## src/rtl/vga_scan_if.sv

```systemverilog
// Scan-controller bundle: run request in, counters, syncs and strobes out.
// master = scan controller, slave = colour/sprite consumer that owns run.
interface vga_scan_if;
  logic        run;
  logic        running;
  logic [15:0] Hout;
  logic [15:0] Vout;
  logic        hsync;
  logic        vsync;
  logic        active;
  logic        line_tick;
  logic        frame_tick;

  modport master (
    input  run,
    output running, Hout, Vout, hsync, vsync, active, line_tick, frame_tick
  );

  modport slave (
    output run,
    input  running, Hout, Vout, hsync, vsync, active, line_tick, frame_tick
  );
endinterface

```

## src/rtl/vga_scan_ctrl.sv

```systemverilog
// VGA scan controller with run/stop handshake; every output is a register decoded from
// the next count (zero skew); stop requests take effect only at the frame boundary.
module vga_scan_ctrl #(
  parameter int unsigned H_ACTIVE = 640,
  parameter int unsigned H_FP     = 16,
  parameter int unsigned H_SYNC   = 96,
  parameter int unsigned H_BP     = 48,
  parameter int unsigned V_ACTIVE = 480,
  parameter int unsigned V_FP     = 10,
  parameter int unsigned V_SYNC   = 2,
  parameter int unsigned V_BP     = 33
) (
  input  logic       clk,
  input  logic       reset,
  vga_scan_if.master bus
);
  localparam int unsigned H_TOTAL = H_ACTIVE + H_FP + H_SYNC + H_BP;
  localparam int unsigned V_TOTAL = V_ACTIVE + V_FP + V_SYNC + V_BP;

  localparam logic [15:0] H_LAST   = 16'(H_TOTAL - 1);
  localparam logic [15:0] V_LAST   = 16'(V_TOTAL - 1);
  localparam logic [15:0] H_VIS    = 16'(H_ACTIVE);
  localparam logic [15:0] V_VIS    = 16'(V_ACTIVE);
  localparam logic [15:0] HS_START = 16'(H_ACTIVE + H_FP);
  localparam logic [15:0] HS_END   = 16'(H_ACTIVE + H_FP + H_SYNC);
  localparam logic [15:0] VS_START = 16'(V_ACTIVE + V_FP);
  localparam logic [15:0] VS_END   = 16'(V_ACTIVE + V_FP + V_SYNC);

  typedef enum logic [1:0] {
    S_IDLE  = 2'd0,
    S_RUN   = 2'd1,
    S_DRAIN = 2'd2
  } state_t;

  state_t      r_state;
  state_t      w_state_nxt;
  logic [15:0] r_hout, r_vout;
  logic        r_running, r_hsync, r_vsync, r_active, r_line_tick, r_frame_tick;
  logic [15:0] w_hout_nxt, w_vout_nxt;
  logic        w_running, w_hsync, w_vsync, w_active, w_line_tick, w_frame_tick;
  logic        w_line_end, w_frame_end;

  assign w_line_end  = (r_hout == H_LAST);
  assign w_frame_end = w_line_end && (r_vout == V_LAST);

  always_ff @(posedge clk) begin
    if (reset) begin
      r_state <= S_IDLE;
    end else begin
      r_state <= w_state_nxt;
    end
  end

  // RUN and DRAIN count identically; DRAIN only remembers a pending stop.
  always_comb begin
    w_state_nxt = r_state;
    case (r_state)
      S_IDLE: begin
        if (bus.run) w_state_nxt = S_RUN;
      end
      S_RUN: begin
        if (!bus.run) w_state_nxt = w_frame_end ? S_IDLE : S_DRAIN;
      end
      S_DRAIN: begin
        if (bus.run)          w_state_nxt = S_RUN;
        else if (w_frame_end) w_state_nxt = S_IDLE;
      end
      default: w_state_nxt = S_IDLE;
    endcase
  end

  // Leaving IDLE presents pixel 0,0 first, so counting only advances from RUN/DRAIN.
  always_comb begin
    w_running  = (w_state_nxt != S_IDLE);
    w_hout_nxt = 16'd0;
    w_vout_nxt = 16'd0;
    if (w_running && (r_state != S_IDLE)) begin
      if (w_line_end) begin
        w_hout_nxt = 16'd0;
        w_vout_nxt = (r_vout == V_LAST) ? 16'd0 : r_vout + 16'd1;
      end else begin
        w_hout_nxt = r_hout + 16'd1;
        w_vout_nxt = r_vout;
      end
    end
    w_hsync      = !(w_running && (w_hout_nxt >= HS_START) && (w_hout_nxt < HS_END));
    w_vsync      = !(w_running && (w_vout_nxt >= VS_START) && (w_vout_nxt < VS_END));
    w_active     = w_running && (w_hout_nxt < H_VIS) && (w_vout_nxt < V_VIS);
    w_line_tick  = w_running && (w_hout_nxt == H_LAST);
    w_frame_tick = w_line_tick && (w_vout_nxt == V_LAST);
  end

  always_ff @(posedge clk) begin
    if (reset) begin
      r_hout       <= 16'd0;
      r_vout       <= 16'd0;
      r_running    <= 1'b0;
      r_hsync      <= 1'b1;
      r_vsync      <= 1'b1;
      r_active     <= 1'b0;
      r_line_tick  <= 1'b0;
      r_frame_tick <= 1'b0;
    end else begin
      r_hout       <= w_hout_nxt;
      r_vout       <= w_vout_nxt;
      r_running    <= w_running;
      r_hsync      <= w_hsync;
      r_vsync      <= w_vsync;
      r_active     <= w_active;
      r_line_tick  <= w_line_tick;
      r_frame_tick <= w_frame_tick;
    end
  end

  assign bus.Hout       = r_hout;
  assign bus.Vout       = r_vout;
  assign bus.running    = r_running;
  assign bus.hsync      = r_hsync;
  assign bus.vsync      = r_vsync;
  assign bus.active     = r_active;
  assign bus.line_tick  = r_line_tick;
  assign bus.frame_tick = r_frame_tick;
endmodule
```

## src/flat_wrapper.sv

```systemverilog
// flat-port wrapper written by rule: the top's interface ports become plain ports
module vga_scan_ctrl_flat 
#(
  parameter int unsigned H_ACTIVE = 640,
  parameter int unsigned H_FP     = 16,
  parameter int unsigned H_SYNC   = 96,
  parameter int unsigned H_BP     = 48,
  parameter int unsigned V_ACTIVE = 480,
  parameter int unsigned V_FP     = 10,
  parameter int unsigned V_SYNC   = 2,
  parameter int unsigned V_BP     = 33
)
  (clk, reset, bus_run, bus_running, bus_Hout, bus_Vout, bus_hsync, bus_vsync, bus_active, bus_line_tick, bus_frame_tick);
  vga_scan_if bus_i ();
  input  logic clk;
  input  logic reset;
  input wire logic [$bits(bus_i.run)-1:0] bus_run;
  output wire logic [$bits(bus_i.running)-1:0] bus_running;
  output wire logic [$bits(bus_i.Hout)-1:0] bus_Hout;
  output wire logic [$bits(bus_i.Vout)-1:0] bus_Vout;
  output wire logic [$bits(bus_i.hsync)-1:0] bus_hsync;
  output wire logic [$bits(bus_i.vsync)-1:0] bus_vsync;
  output wire logic [$bits(bus_i.active)-1:0] bus_active;
  output wire logic [$bits(bus_i.line_tick)-1:0] bus_line_tick;
  output wire logic [$bits(bus_i.frame_tick)-1:0] bus_frame_tick;
  assign bus_i.run = bus_run;
  assign bus_running = bus_i.running;
  assign bus_Hout = bus_i.Hout;
  assign bus_Vout = bus_i.Vout;
  assign bus_hsync = bus_i.hsync;
  assign bus_vsync = bus_i.vsync;
  assign bus_active = bus_i.active;
  assign bus_line_tick = bus_i.line_tick;
  assign bus_frame_tick = bus_i.frame_tick;
  vga_scan_ctrl #(.H_ACTIVE(H_ACTIVE), .H_FP(H_FP), .H_SYNC(H_SYNC), .H_BP(H_BP), .V_ACTIVE(V_ACTIVE), .V_FP(V_FP), .V_SYNC(V_SYNC), .V_BP(V_BP)) u_core (.clk(clk), .reset(reset), .bus(bus_i));
endmodule
```

## config.mk

```make
export PLATFORM = asap7
export DESIGN_NAME = vga_scan_ctrl_flat
export DESIGN_NICKNAME = d
export VERILOG_FILES = /design/src/rtl/vga_scan_if.sv /design/src/rtl/vga_scan_ctrl.sv /design/src/flat_wrapper.sv
export SDC_FILE = /design/constraint.sdc
export NUM_CORES = 1
export LEC_CHECK = 0
export BUFFER_PORTS_ARGS = -buffer_cell BUFx2_ASAP7_75t_R
export CAP_MARGIN = 20
export CORE_MARGIN = 0.75
export CORE_UTILIZATION = 57
export CORNER = BC
export CTS_CLUSTER_SIZE = 10
export DETAILED_ROUTE_END_ITERATION = 16
export GPL_TIMING_DRIVEN = 0
export HOLD_SLACK_MARGIN = 6.0
export PLACE_DENSITY = 0.82
export RECOVER_POWER = 25
export SKIP_CTS_REPAIR_TIMING = 1
export SLEW_MARGIN = 20
export SYNTH_ARGS = -nofsm -noshare
export SYNTH_HDL_FRONTEND = slang
export SYNTH_SLANG_ARGS = --single-unit
```

## constraint.sdc

```tcl
# times in ps, capacitances in fF
create_clock -name clk -period 310 [get_ports clk]
set_input_delay 0 -clock clk [delete_from_list [all_inputs] [get_ports clk]]
set_output_delay 0 -clock clk [all_outputs]
set_load 2 [all_outputs]
```

Word-level counts from Yosys, hierarchy flattened
Cells that the tools add are included.
- output and inout port bits: 38
- word-level logic and storage cells: 49
- bits of input ports: 3
- flip-flop bits (word level): 40
- add/sub/neg operators: 2
- $lt $le $gt $ge: 6
- equal/unequal tests: 6
- reduce and logical (&&, ||, !) cells: 15
- multiplexer cells: 11
- operator list (operator ; count):
    two-way mux 16 bit ; 5
    == test 16 x 10 -> 1 bit, second input constant ; 4
    adder 16 x 1 -> 16 bit, second input constant ; 2
    < comparator 16 x 10 -> 1 bit, second input constant ; 2
    < comparator 16 x 9 -> 1 bit, second input constant ; 2
    greater-or-equal comparator 16 x 10 -> 1 bit, second input constant ; 1
    greater-or-equal comparator 16 x 9 -> 1 bit, second input constant ; 1
    logical AND 1 bit ; 10
    two-way mux 2 bit ; 5
    case mux 2 bit (3 select lines) ; 1
    nonzero test 2 bit ; 2
    == test 2 x 1 -> 1 bit, second input constant ; 1
    == test 2 bit, second input constant ; 1
    zero test 1 bit ; 2
    zero test 2 bit ; 1

Depth between registers and ports, before layout
Gate-level depths: netlist (run 1).
- depth after elaboration: 12
- depth in mapped cells: 8
- gate-level depth less buffers: 7

Worst setup path after synthesis (run 1)
No wires, ideal clock.
- kind: reg2reg
- from: register u_core.r_hout[0], in the netlist u_core.bus.Hout[0]
- to: register u_core.r_active, in the netlist u_core.bus.active
- setup time: 14.9 ps
- arrival: 252.4 ps
- data required time: 295.1 ps
- stages on the path, launching flop included: 9
- setup slack: 42.7 ps
- buffers on the path: 1
- period minus slack after synthesis: 267.3 ps
- cell sequence: DFFHQNx1 -> OR3x1 -> NOR2x1 -> AND3x1 -> BUFx2 -> AO31x2 -> AO211x2 -> AND5x1 -> AND5x1
- cells in the longest elaborated chain, start to end: 11
- elaborated cells on any way between the ends: 18
- classes of those cells: 1 x add/sub; 2 x order compare; 1 x eq/ne; 9 x mux; 5 x reduce/logical
- ends and longest elaborated chain (element ; RTL line ; RTL):
    from (decl) ; vga_scan_ctrl.sv:37 ; logic [15:0] r_hout, r_vout;
    from (signal assigned) ; vga_scan_ctrl.sv:104 ; r_hout <= w_hout_nxt;
    == test 16 x 10 -> 1 bit ; vga_scan_ctrl.sv:43 ; assign w_line_end = (r_hout == H_LAST);
    logical AND 1 bit ; vga_scan_ctrl.sv:44 ; assign w_frame_end = w_line_end && (r_vout == V_LAST);
    two-way mux 2 bit (on tied branches) ; vga_scan_ctrl.sv:66, vga_scan_ctrl.sv:62 ;
    two-way mux 2 bit (on tied branches) ; vga_scan_ctrl.sv:65, vga_scan_ctrl.sv:62 ;
    case mux 2 bit (3 select lines) ; vga_scan_ctrl.sv:57 ; case (r_state)
    nonzero test 2 bit ; vga_scan_ctrl.sv:74 ; w_running = (w_state_nxt != S_IDLE);
    logical AND 1 bit ; vga_scan_ctrl.sv:77 ; if (w_running && (r_state != S_IDLE)) begin
    two-way mux 16 bit ; vga_scan_ctrl.sv:77 ;
    < comparator 16 x 10 -> 1 bit ; vga_scan_ctrl.sv:88 ; w_active = w_running && (w_hout_nxt < H_VIS) && (w_vout_nxt < V_VIS);
    logical AND 1 bit ; vga_scan_ctrl.sv:88 ;
    logical AND 1 bit * ; vga_scan_ctrl.sv:88 ;
    to (signal assigned) ; vga_scan_ctrl.sv:109 ; r_active <= w_active;
    to (decl) ; vga_scan_ctrl.sv:38 ; logic r_running, r_hsync, r_vsync, r_active, r_line_tick, r_frame_tick;
Every way passes the cells marked *; elsewhere a longest branch is shown, timed or not.
A chain may end at the register's enable or synchronous reset.

Worst setup path in the final report (run 1)
Same ends and word-level chain as after synthesis.

==> results.ini, run 1 <==
[global_route]
first_pass_grt_wire_length_um=1094
groute.usage.overall_pct=9.895
grt-ovfl-total=0
grt_max_degree=13
grt_pass1_vias=2408

[synth]
synthDominantAreaCellType=DFFHQNx1
post_synthesis_net_count=290
post_synthesis_instance_area_sq_um=35.05
synth.lib_cells_used.distinct=34
sequential_share_of_the_synthesized_area_pct=33.28
synth_top_cell_area_share_pct=33.28
yosysWarnings=1
synth.avg_cell_area_sq_um=0.1221
post_synth_main_area_contributors=DFFHQNx1 (33%), AND3x1 (9.2%), XNOR2x2 (5.5%)
synthArstFlopShare_pct=0
postSynthCellCount=287
synth_seq_cells=40
ys.flop_type=DFFHQNx1
synth_most_common_cell=INVx1
synth_common_cells=INVx1 (43), DFFHQNx1 (40), AND3x1 (37)

[sta]
final_hold_viol_count=0
unrepaired_setup_endpoints_after_global_routing=false
finalSetupViolations=0
fmax_mhz=3432
fin_tns_setup_ps=0
layout_worst_path_cycle_share_pct=94.00
fin_skew_ps=4.193
final-max-slew-violation-count=0
setup_slack_ps=18.60
slew-limit-headroom_pct=82.58
period_minus_slack_ps=291.4
worstMarginPinSlew_ps=55.75
worst_hold_slack_ps=8.756

[die]
ios=41
placeableCoreArea_sq_um=59.19
die-width_um=9.341
floorplan_die_area_sq_um=87.25
num_rows=28
initial_utilization_pct=59.21
fp.dieH_um=9.341

[final_layout]
multi_input_comb_area_sq_um=21.00
stdcell_count=397
fill_cells=312
layout-area-overhead-vs-synth_pct=16.93
post_route_cells_drive_above_1_share_pct=35.19
sequential_cell_area_sq_um=11.66
net_count_final=343
antenna-diode-count=0

[power_and_ir_drop]
power.leakage_nw=26.51
power.density_nw_per_um2=8769
power.ir.vdd_worst_mv=2.433

[drt]
drt-vias-per-instance=7.118
dr_wl_m3_um=333
post-route-drc-count=0
wl_per_cell_um=1.791
final_antenna_net_count=0
routed_wl_um=711
detailed_routing_wirelength_on_m2_um=274
detailroute.via_count=2826
route.top_layer_used=M5
drt-initial-drc-count=38
drtPass1Iterations=4
m4RoutedLength_um=82

[setup_path]
critical_path.startpoint_type=register
cp_cell_sequence=OR3x1 > NOR2x1 > AND3x1 > BUFx2 > AO31x2 > AO211x2 > AND5x1 > AND5x1
required_ps=341
crit_path_max_incr_delay_ps=54
critical_path_peak_fanout=10
path_common_cell=AND5x1
critical_path_class=register to register
register_to_register_path_depth=8
critical_path.slowest_cell=DFFHQNx1
arrival_time_reported_for_the_critical_path_endpoint_ps=322
crit_path_end_kind=register

[clock_tree]
cts_tree=done
cts_buf_count=5
clk_root_buffer_cell=BUFx2
htree_num_levels=2
clock_latency_ps=40
max-clock-path-buffers=2
cts.sink_count=40
worst_setup_hold_path_clk_slew_ps=28

[place]
gpl.final_weighted_congestion=0.5996
detailedPlacementHpwl_um=539.7
io_buffer_count=40
placed_cells_incl_taps=383
place_ws_ps=24.25

[hold_path]
worst_hold_path.num_cells=5
worstHoldPathType=input port to register

[outcome]
status=finished clean

[flow_run]
max_cap_violations=0

[cell usage in the layout, fill, tap and decap left out, types with 5 or more instances in the layout]
master / n
NOR2x1: 17
DFFHQNx1: 40
NAND2x1: 16
BUFx2: 56
OR2x2: 10
AND3x1: 37
OA21x2: 6
AND4x1: 12
AND2x2: 14
XNOR2x2: 12
OR4x1: 5
INVx1: 43
AO21x1: 9
AND5x1: 6
OR3x1: 12
OR5x1: 7
[critical path: cells and delay by family (launching register included)]
kind	cells	cell delay [ps]
buffers and inverters	1	27
DFF	1	54
and+or+nand+nor	5	142
AOI/OAI and AO/OA	2	54
[path summary, 6_finish.rpt]
kind	slack, ps	endpoint	startpoint
worst min-delay path	9	u_core.bus.active	reset
worst max-delay path	19	u_core.bus.active	u_core.bus.Hout[0]
worst max register to register	19	u_core.bus.active	u_core.bus.Hout[0]
worst min register to register	50	u_core.bus.Hout[0]	u_core.bus.Hout[0]
[routing by layer]
layer / vias up / track usage, %
M1: 1100 / -
M2: 1488 / 22.92
M3: 205 / 18.69
M4: 33 / 3.379
M5: 0 / 3.342
M6: 0 / 0
M7: - / 0
[flip-flops by register name, indices dropped and copies added, names as in the netlist]
register,cells
u_core.bus.active,1
u_core.bus.Vout,16
u_core.bus.hsync,1
u_core.bus.running,1
u_core.r_state,2
u_core.bus.Hout,16
u_core.bus.vsync,1
u_core.bus.line_tick,1
u_core.bus.frame_tick,1
[stage by stage]
stage	power (W)	area [sq um]	util [%]
6_report	0.0003594	40.98	69.24
5_1_grt	0.0003671	40.98	69.24
4_1_cts	0.0003581	40.55	68.50
3_5_place_dp	0.0002253	39.60	66.90
3_3_place_gp	0.0002252	39.60	66.90
2_1_floorplan	0.0002205	35.05	-
[cells by family after synthesis]
| logic type | share of synthesized area [%] |
|---|---|
| simple gates | 41.35 |
| compound gates | 11.77 |
| xor+xnor | 6.406 |
| buf+inv | 6.822 |
| fa+ha+maj | 0.3744 |
| flops | 33.28 |
[area by class of cell]
cell class | instances | share of cell area [%]
Multi-Input combinational cell | 198 | 51.23
Sequential cell | 40 | 28.46
Tap cell | 56 | 3.984
Timing Repair Buffer | 46 | 8.182
Clock buffer | 8 | 2.312
Inverter | 43 | 4.589
Buffer | 6 | 1.245
[where the power goes]
part	leakage, nW	internal, W	switching [W]
Combinational	19.3	0.00000972	0.0000135
Sequential	6.50	0.000195	0.00000140
Clock	0.761	0.0000732	0.0000668
Total	26.5	0.000278	0.0000817
Power figures use the tool's default switching activity.
==> run 2: changes to the inputs <==
- CORE_UTILIZATION: 57 -> 55
- PLACE_DENSITY: 0.82 -> 0.8
- TNS_END_PERCENT: default -> 100
==> run 2 against run 1 <==
  * Sequential share of layout area grew 0.27 points
  * Critical endpoint unchanged
  * Via count is the same
  * Critical path type unchanged
  * Combinational power shrank 2%
  * Cell area shrank 0.92%
  * Largest power group unchanged
  * Sequential power is essentially flat
  * Largest cell class unchanged
==> results.ini, run 2 (synthesis gave the netlist of run 1 again) <==
[sta]
unrepaired_setup_endpoints_after_global_routing=false
fmax_mhz=3446
final_hold_viol_count=0
final-max-slew-violation-count=0
period_minus_slack_ps=290.2
fin_skew_ps=4.705
fin_tns_setup_ps=0
layout_worst_path_cycle_share_pct=93.61
finalSetupViolations=0
worstMarginPinSlew_ps=56.90
worst_hold_slack_ps=6.196
slew-limit-headroom_pct=82.22
setup_slack_ps=19.81

[final_layout]
stdcell_count=398
most_common_cell_after_layout_fill_and_taps_aside=BUFx2
net_count_final=343
layout_common_cells=BUFx2 (56), INVx1 (43), DFFHQNx1 (40)
multi_input_comb_area_sq_um=21.00
sequential_cell_area_sq_um=11.66
layout-area-overhead-vs-synth_pct=15.85
fill_cells=376
antenna-diode-count=0
post_route_cells_drive_above_1_share_pct=35.00

[setup_path]
critical_path_peak_fanout=10
arrival_time_reported_for_the_critical_path_endpoint_ps=321
critical_path_class=register to register
crit_path_max_incr_delay_ps=54
required_ps=341
critical_path.slowest_cell=DFFHQNx1
critical_path.startpoint_type=register
path_common_cell=AND5x1
crit_path_end_kind=register
cp_cell_sequence=OR3x1 > NOR2x1 > AND3x1 > BUFx2 > AO31x2 > AO211x2 > AND5x1 > AND5x1

[drt]
drtPass1Iterations=4
final_antenna_net_count=0
wl_per_cell_um=1.784
drt-initial-drc-count=42
routed_wl_um=710
detailroute.via_count=2826
post-route-drc-count=0
drt-vias-per-instance=7.101

[hold_path]
worstHoldPathType=input port to register

[clock_tree]
worst_setup_hold_path_clk_slew_ps=29
cts.sink_count=40
htree_num_levels=2
clk_root_buffer_cell=BUFx2
cts_tree=done
max-clock-path-buffers=2
clock_latency_ps=42
cts_buf_count=5

[place]
placed_cells_incl_taps=385
io_buffer_count=40
gpl.final_weighted_congestion=0.5576
place_ws_ps=24.54
detailedPlacementHpwl_um=542

[outcome]
status=finished clean

[global_route]
first_pass_grt_wire_length_um=1115
groute.usage.overall_pct=9.893
grt_pass1_vias=2529
grt-ovfl-total=0
grt_max_degree=13

[flow_run]
max_cap_violations=0

[power_and_ir_drop]
power.ir.vdd_worst_mv=1.886
power.leakage_nw=26.06
p_total_w=0.0003130
power.density_nw_per_um2=7709

[die]
floorplan_die_area_sq_um=89.91
initial_utilization_pct=56.39
die-width_um=9.482
num_rows=29
ios=41
fp.dieH_um=9.482
placeableCoreArea_sq_um=62.15

==> run 2: cell types whose count changed in the layout (fill, tap and decap cells not counted), sizes merged <==
| cell | change |
|---|---|
| INV | +2 |
| BUF | -3 |
==> run 2: report_power, final <==
part           switching [W]  internal, W
sequential        0.00000146     0.000195
combinational      0.0000131   0.00000972
clock              0.0000683    0.0000256
==> run 2: stage by stage <==
stage	utilization (%)	area, sq um
after floorplan	-	35.05
after global placement	63.80	39.66
after detailed placement	63.80	39.66
after CTS	64.63	40.17
after global routing	65.33	40.61
final	65.33	40.61
==> run 2: final timing paths <==
check,start,end,slack (ps),depth (start not counted)
hold reg to reg,u_core.bus.Hout[0],u_core.bus.Hout[0],50,1
hold / removal,reset,u_core.bus.active,6,5
setup / recovery,u_core.bus.Hout[0],u_core.bus.active,20,8
setup reg to reg,u_core.bus.Hout[0],u_core.bus.active,20,8
==> run 2: area by class of cell <==
cell class	instances	share of cell area (%)
clock inverter	2	0.3591
sequential	40	28.73
buffer	6	1.257
clock buffer	5	0.8977
tap	58	4.165
multi-input combinational	198	51.71
timing repair buffer	46	8.259
inverter	43	4.632
==> run 2: routing by layer <==
layer  vias up  wire length (um)  global-route usage (%)
M4          39                81                   2.944
M2        1496               255                   22.09
M1        1099                 -                       -
M5           0                28                   3.365
M3         192               345                   19.82
M7           -                 0                       0
M6           0                 0                       0
==> run 2: worst max-delay path: cells and delay by family, from the launching register on <==
family                 cells  cell delay, ps
DFF                        1              54
AOI/OAI and AO/OA          2              54
buffers and inverters      1              27
and+or+nand+nor            5             141
==> run 3: changes to the inputs <==
- MAX_ROUTING_LAYER: default -> M5
==> run 3 against run 2 <==
  * Sequential share of layout area stayed put
  * Largest power group unchanged
  * Non-clock buffer count did not move
  * Die area is the same
  * Routed wire length is 0.28% lower
  * Highest routed layer unchanged
  * Via count fell by 0.81%
  * Combinational power barely moved
  * Clock-buffer cell count did not move
  * Clock power is 0.5% lower
  * Cell area is the same
  * Register-to-register slack about the same
  * Worst setup slack got worse by 0.84 ps
==> results.ini, run 3 (synthesis gave the netlist of run 1 again) <==
[die]
initial_utilization_pct=56.39
floorplan_die_area_sq_um=89.91
die-width_um=9.482
placeableCoreArea_sq_um=62.15
ios=41
fp.dieH_um=9.482
num_rows=29

[final_layout]
layout_common_cells=BUFx2 (56), INVx1 (43), DFFHQNx1 (40)
most_common_cell_after_layout_fill_and_taps_aside=BUFx2
antenna-diode-count=0
fill_cells=376
post_route_cells_drive_above_1_share_pct=35.00
net_count_final=343
sequential_cell_area_sq_um=11.66
layout-area-overhead-vs-synth_pct=15.85
multi_input_comb_area_sq_um=21.00

[global_route]
groute.usage.overall_pct=12.87
grt_pass1_vias=2529
grt_max_degree=13
grt-ovfl-total=0
first_pass_grt_wire_length_um=1117

[power_and_ir_drop]
power.leakage_nw=26.06
power.density_nw_per_um2=7697
power.ir.vdd_worst_mv=1.891
p_total_w=0.0003125

[drt]
m4RoutedLength_um=70
wl_per_cell_um=1.779
drt-vias-per-instance=7.043
final_antenna_net_count=0
detailed_routing_wirelength_on_m2_um=267
detailroute.via_count=2803
post-route-drc-count=0
drtPass1Iterations=3
routed_wl_um=708
dr_wl_m3_um=340
drt-initial-drc-count=38

[hold_path]
worstHoldPathType=input port to register

[outcome]
status=finished clean

[sta]
setup_slack_ps=18.96
fmax_mhz=3436
final_hold_viol_count=0
worstMarginPinSlew_ps=57.68
fin_tns_setup_ps=0
fin_skew_ps=4.742
layout_worst_path_cycle_share_pct=93.88
final-max-slew-violation-count=0
unrepaired_setup_endpoints_after_global_routing=false
finalSetupViolations=0
period_minus_slack_ps=291.0
slew-limit-headroom_pct=81.97

[place]
place_ws_ps=24.47
io_buffer_count=40
detailedPlacementHpwl_um=542
gpl.final_weighted_congestion=0.6320

[setup_path]
critical_path.startpoint_type=register
r2r_setup_slack_ps=19
crit_path_max_incr_delay_ps=54
critical_path.top_delay_family=simple AND/OR/NAND/NOR gates
critPathBufInv=1
critical_path_peak_fanout=10
required_ps=341
path_common_cell=AND5x1
cp_cell_sequence=OR3x1 > NOR2x1 > AND3x1 > BUFx2 > AO31x2 > AO211x2 > AND5x1 > AND5x1
crit_path_end_kind=register
critical_path_class=register to register
critical_path.slowest_cell=DFFHQNx1
arrival_time_reported_for_the_critical_path_endpoint_ps=322

[clock_tree]
cts_tree=done
clk_root_buffer_cell=BUFx2
htree_num_levels=2
clock_latency_ps=42
max-clock-path-buffers=2
cts_buf_count=5
cts.sink_count=40
worst_setup_hold_path_clk_slew_ps=29

[flow_run]
max_cap_violations=0

[run 3: final timing paths]
path                 startpoint            endpoint  cells past startpoint
min                       reset   u_core.bus.active                      5
max          u_core.bus.Hout[0]   u_core.bus.active                      8
max reg2reg  u_core.bus.Hout[0]   u_core.bus.active                      8
min reg2reg  u_core.bus.Hout[0]  u_core.bus.Hout[0]                      1
[run 3: where the power goes]
| part | internal, W | total [W] | switching, W |
|---|---|---|---|
| clock | 0.0000256 | 0.0000934 | 0.0000679 |
| combinational | 0.00000972 | 0.0000229 | 0.0000131 |
| sequential | 0.000195 | 0.000196 | 0.00000146 |
| total | 0.000230 | 0.000313 | 0.0000824 |
[run 3: final cells by class]
class	instances	area share (%)
multi-input combinational	198	51.71
buffer	6	1.257
clock inverter	2	0.3591
inverter	43	4.632
timing repair buffer	46	8.259
clock buffer	5	0.8977
tap	58	4.165
sequential	40	28.73
[run 3: worst register-to-register path: cells and delay by family (launching register included)]
kind | cells | stage delay (ps)
AO/OA/AOI/OAI | 2 | 57
AND/OR/NAND/NOR | 5 | 144
buffers and inverters | 1 | 27
flip-flops | 1 | 54
[run 3: per-layer routing]
| metal | track usage [%] | part of all wire, % | vias to the layer above |
|---|---|---|---|
| M6 | - | 0 | 0 |
| M3 | 19.68 | 48 | 186 |
| M1 | - | - | 1099 |
| M2 | 22.68 | 38 | 1481 |
| M5 | 3.510 | 4.1 | 0 |
| M7 | - | 0 | - |
| M4 | 2.392 | 9.9 | 37 |
[run 3: metrics by stage]
step / std cells / hold WS [ps] / utilization (%) / instance area [sq um]
after CTS: 392 / -19.71 / 64.63 / 40.17
final: 398 / 6.284 / 65.33 / 40.61
after detailed placement: 385 / 25.82 / 63.80 / 39.66
after floorplan: 287 / 7.895 / - / 35.05
after global routing: 398 / 6.620 / 65.33 / 40.61
after global placement: 385 / 25.79 / 63.80 / 39.66
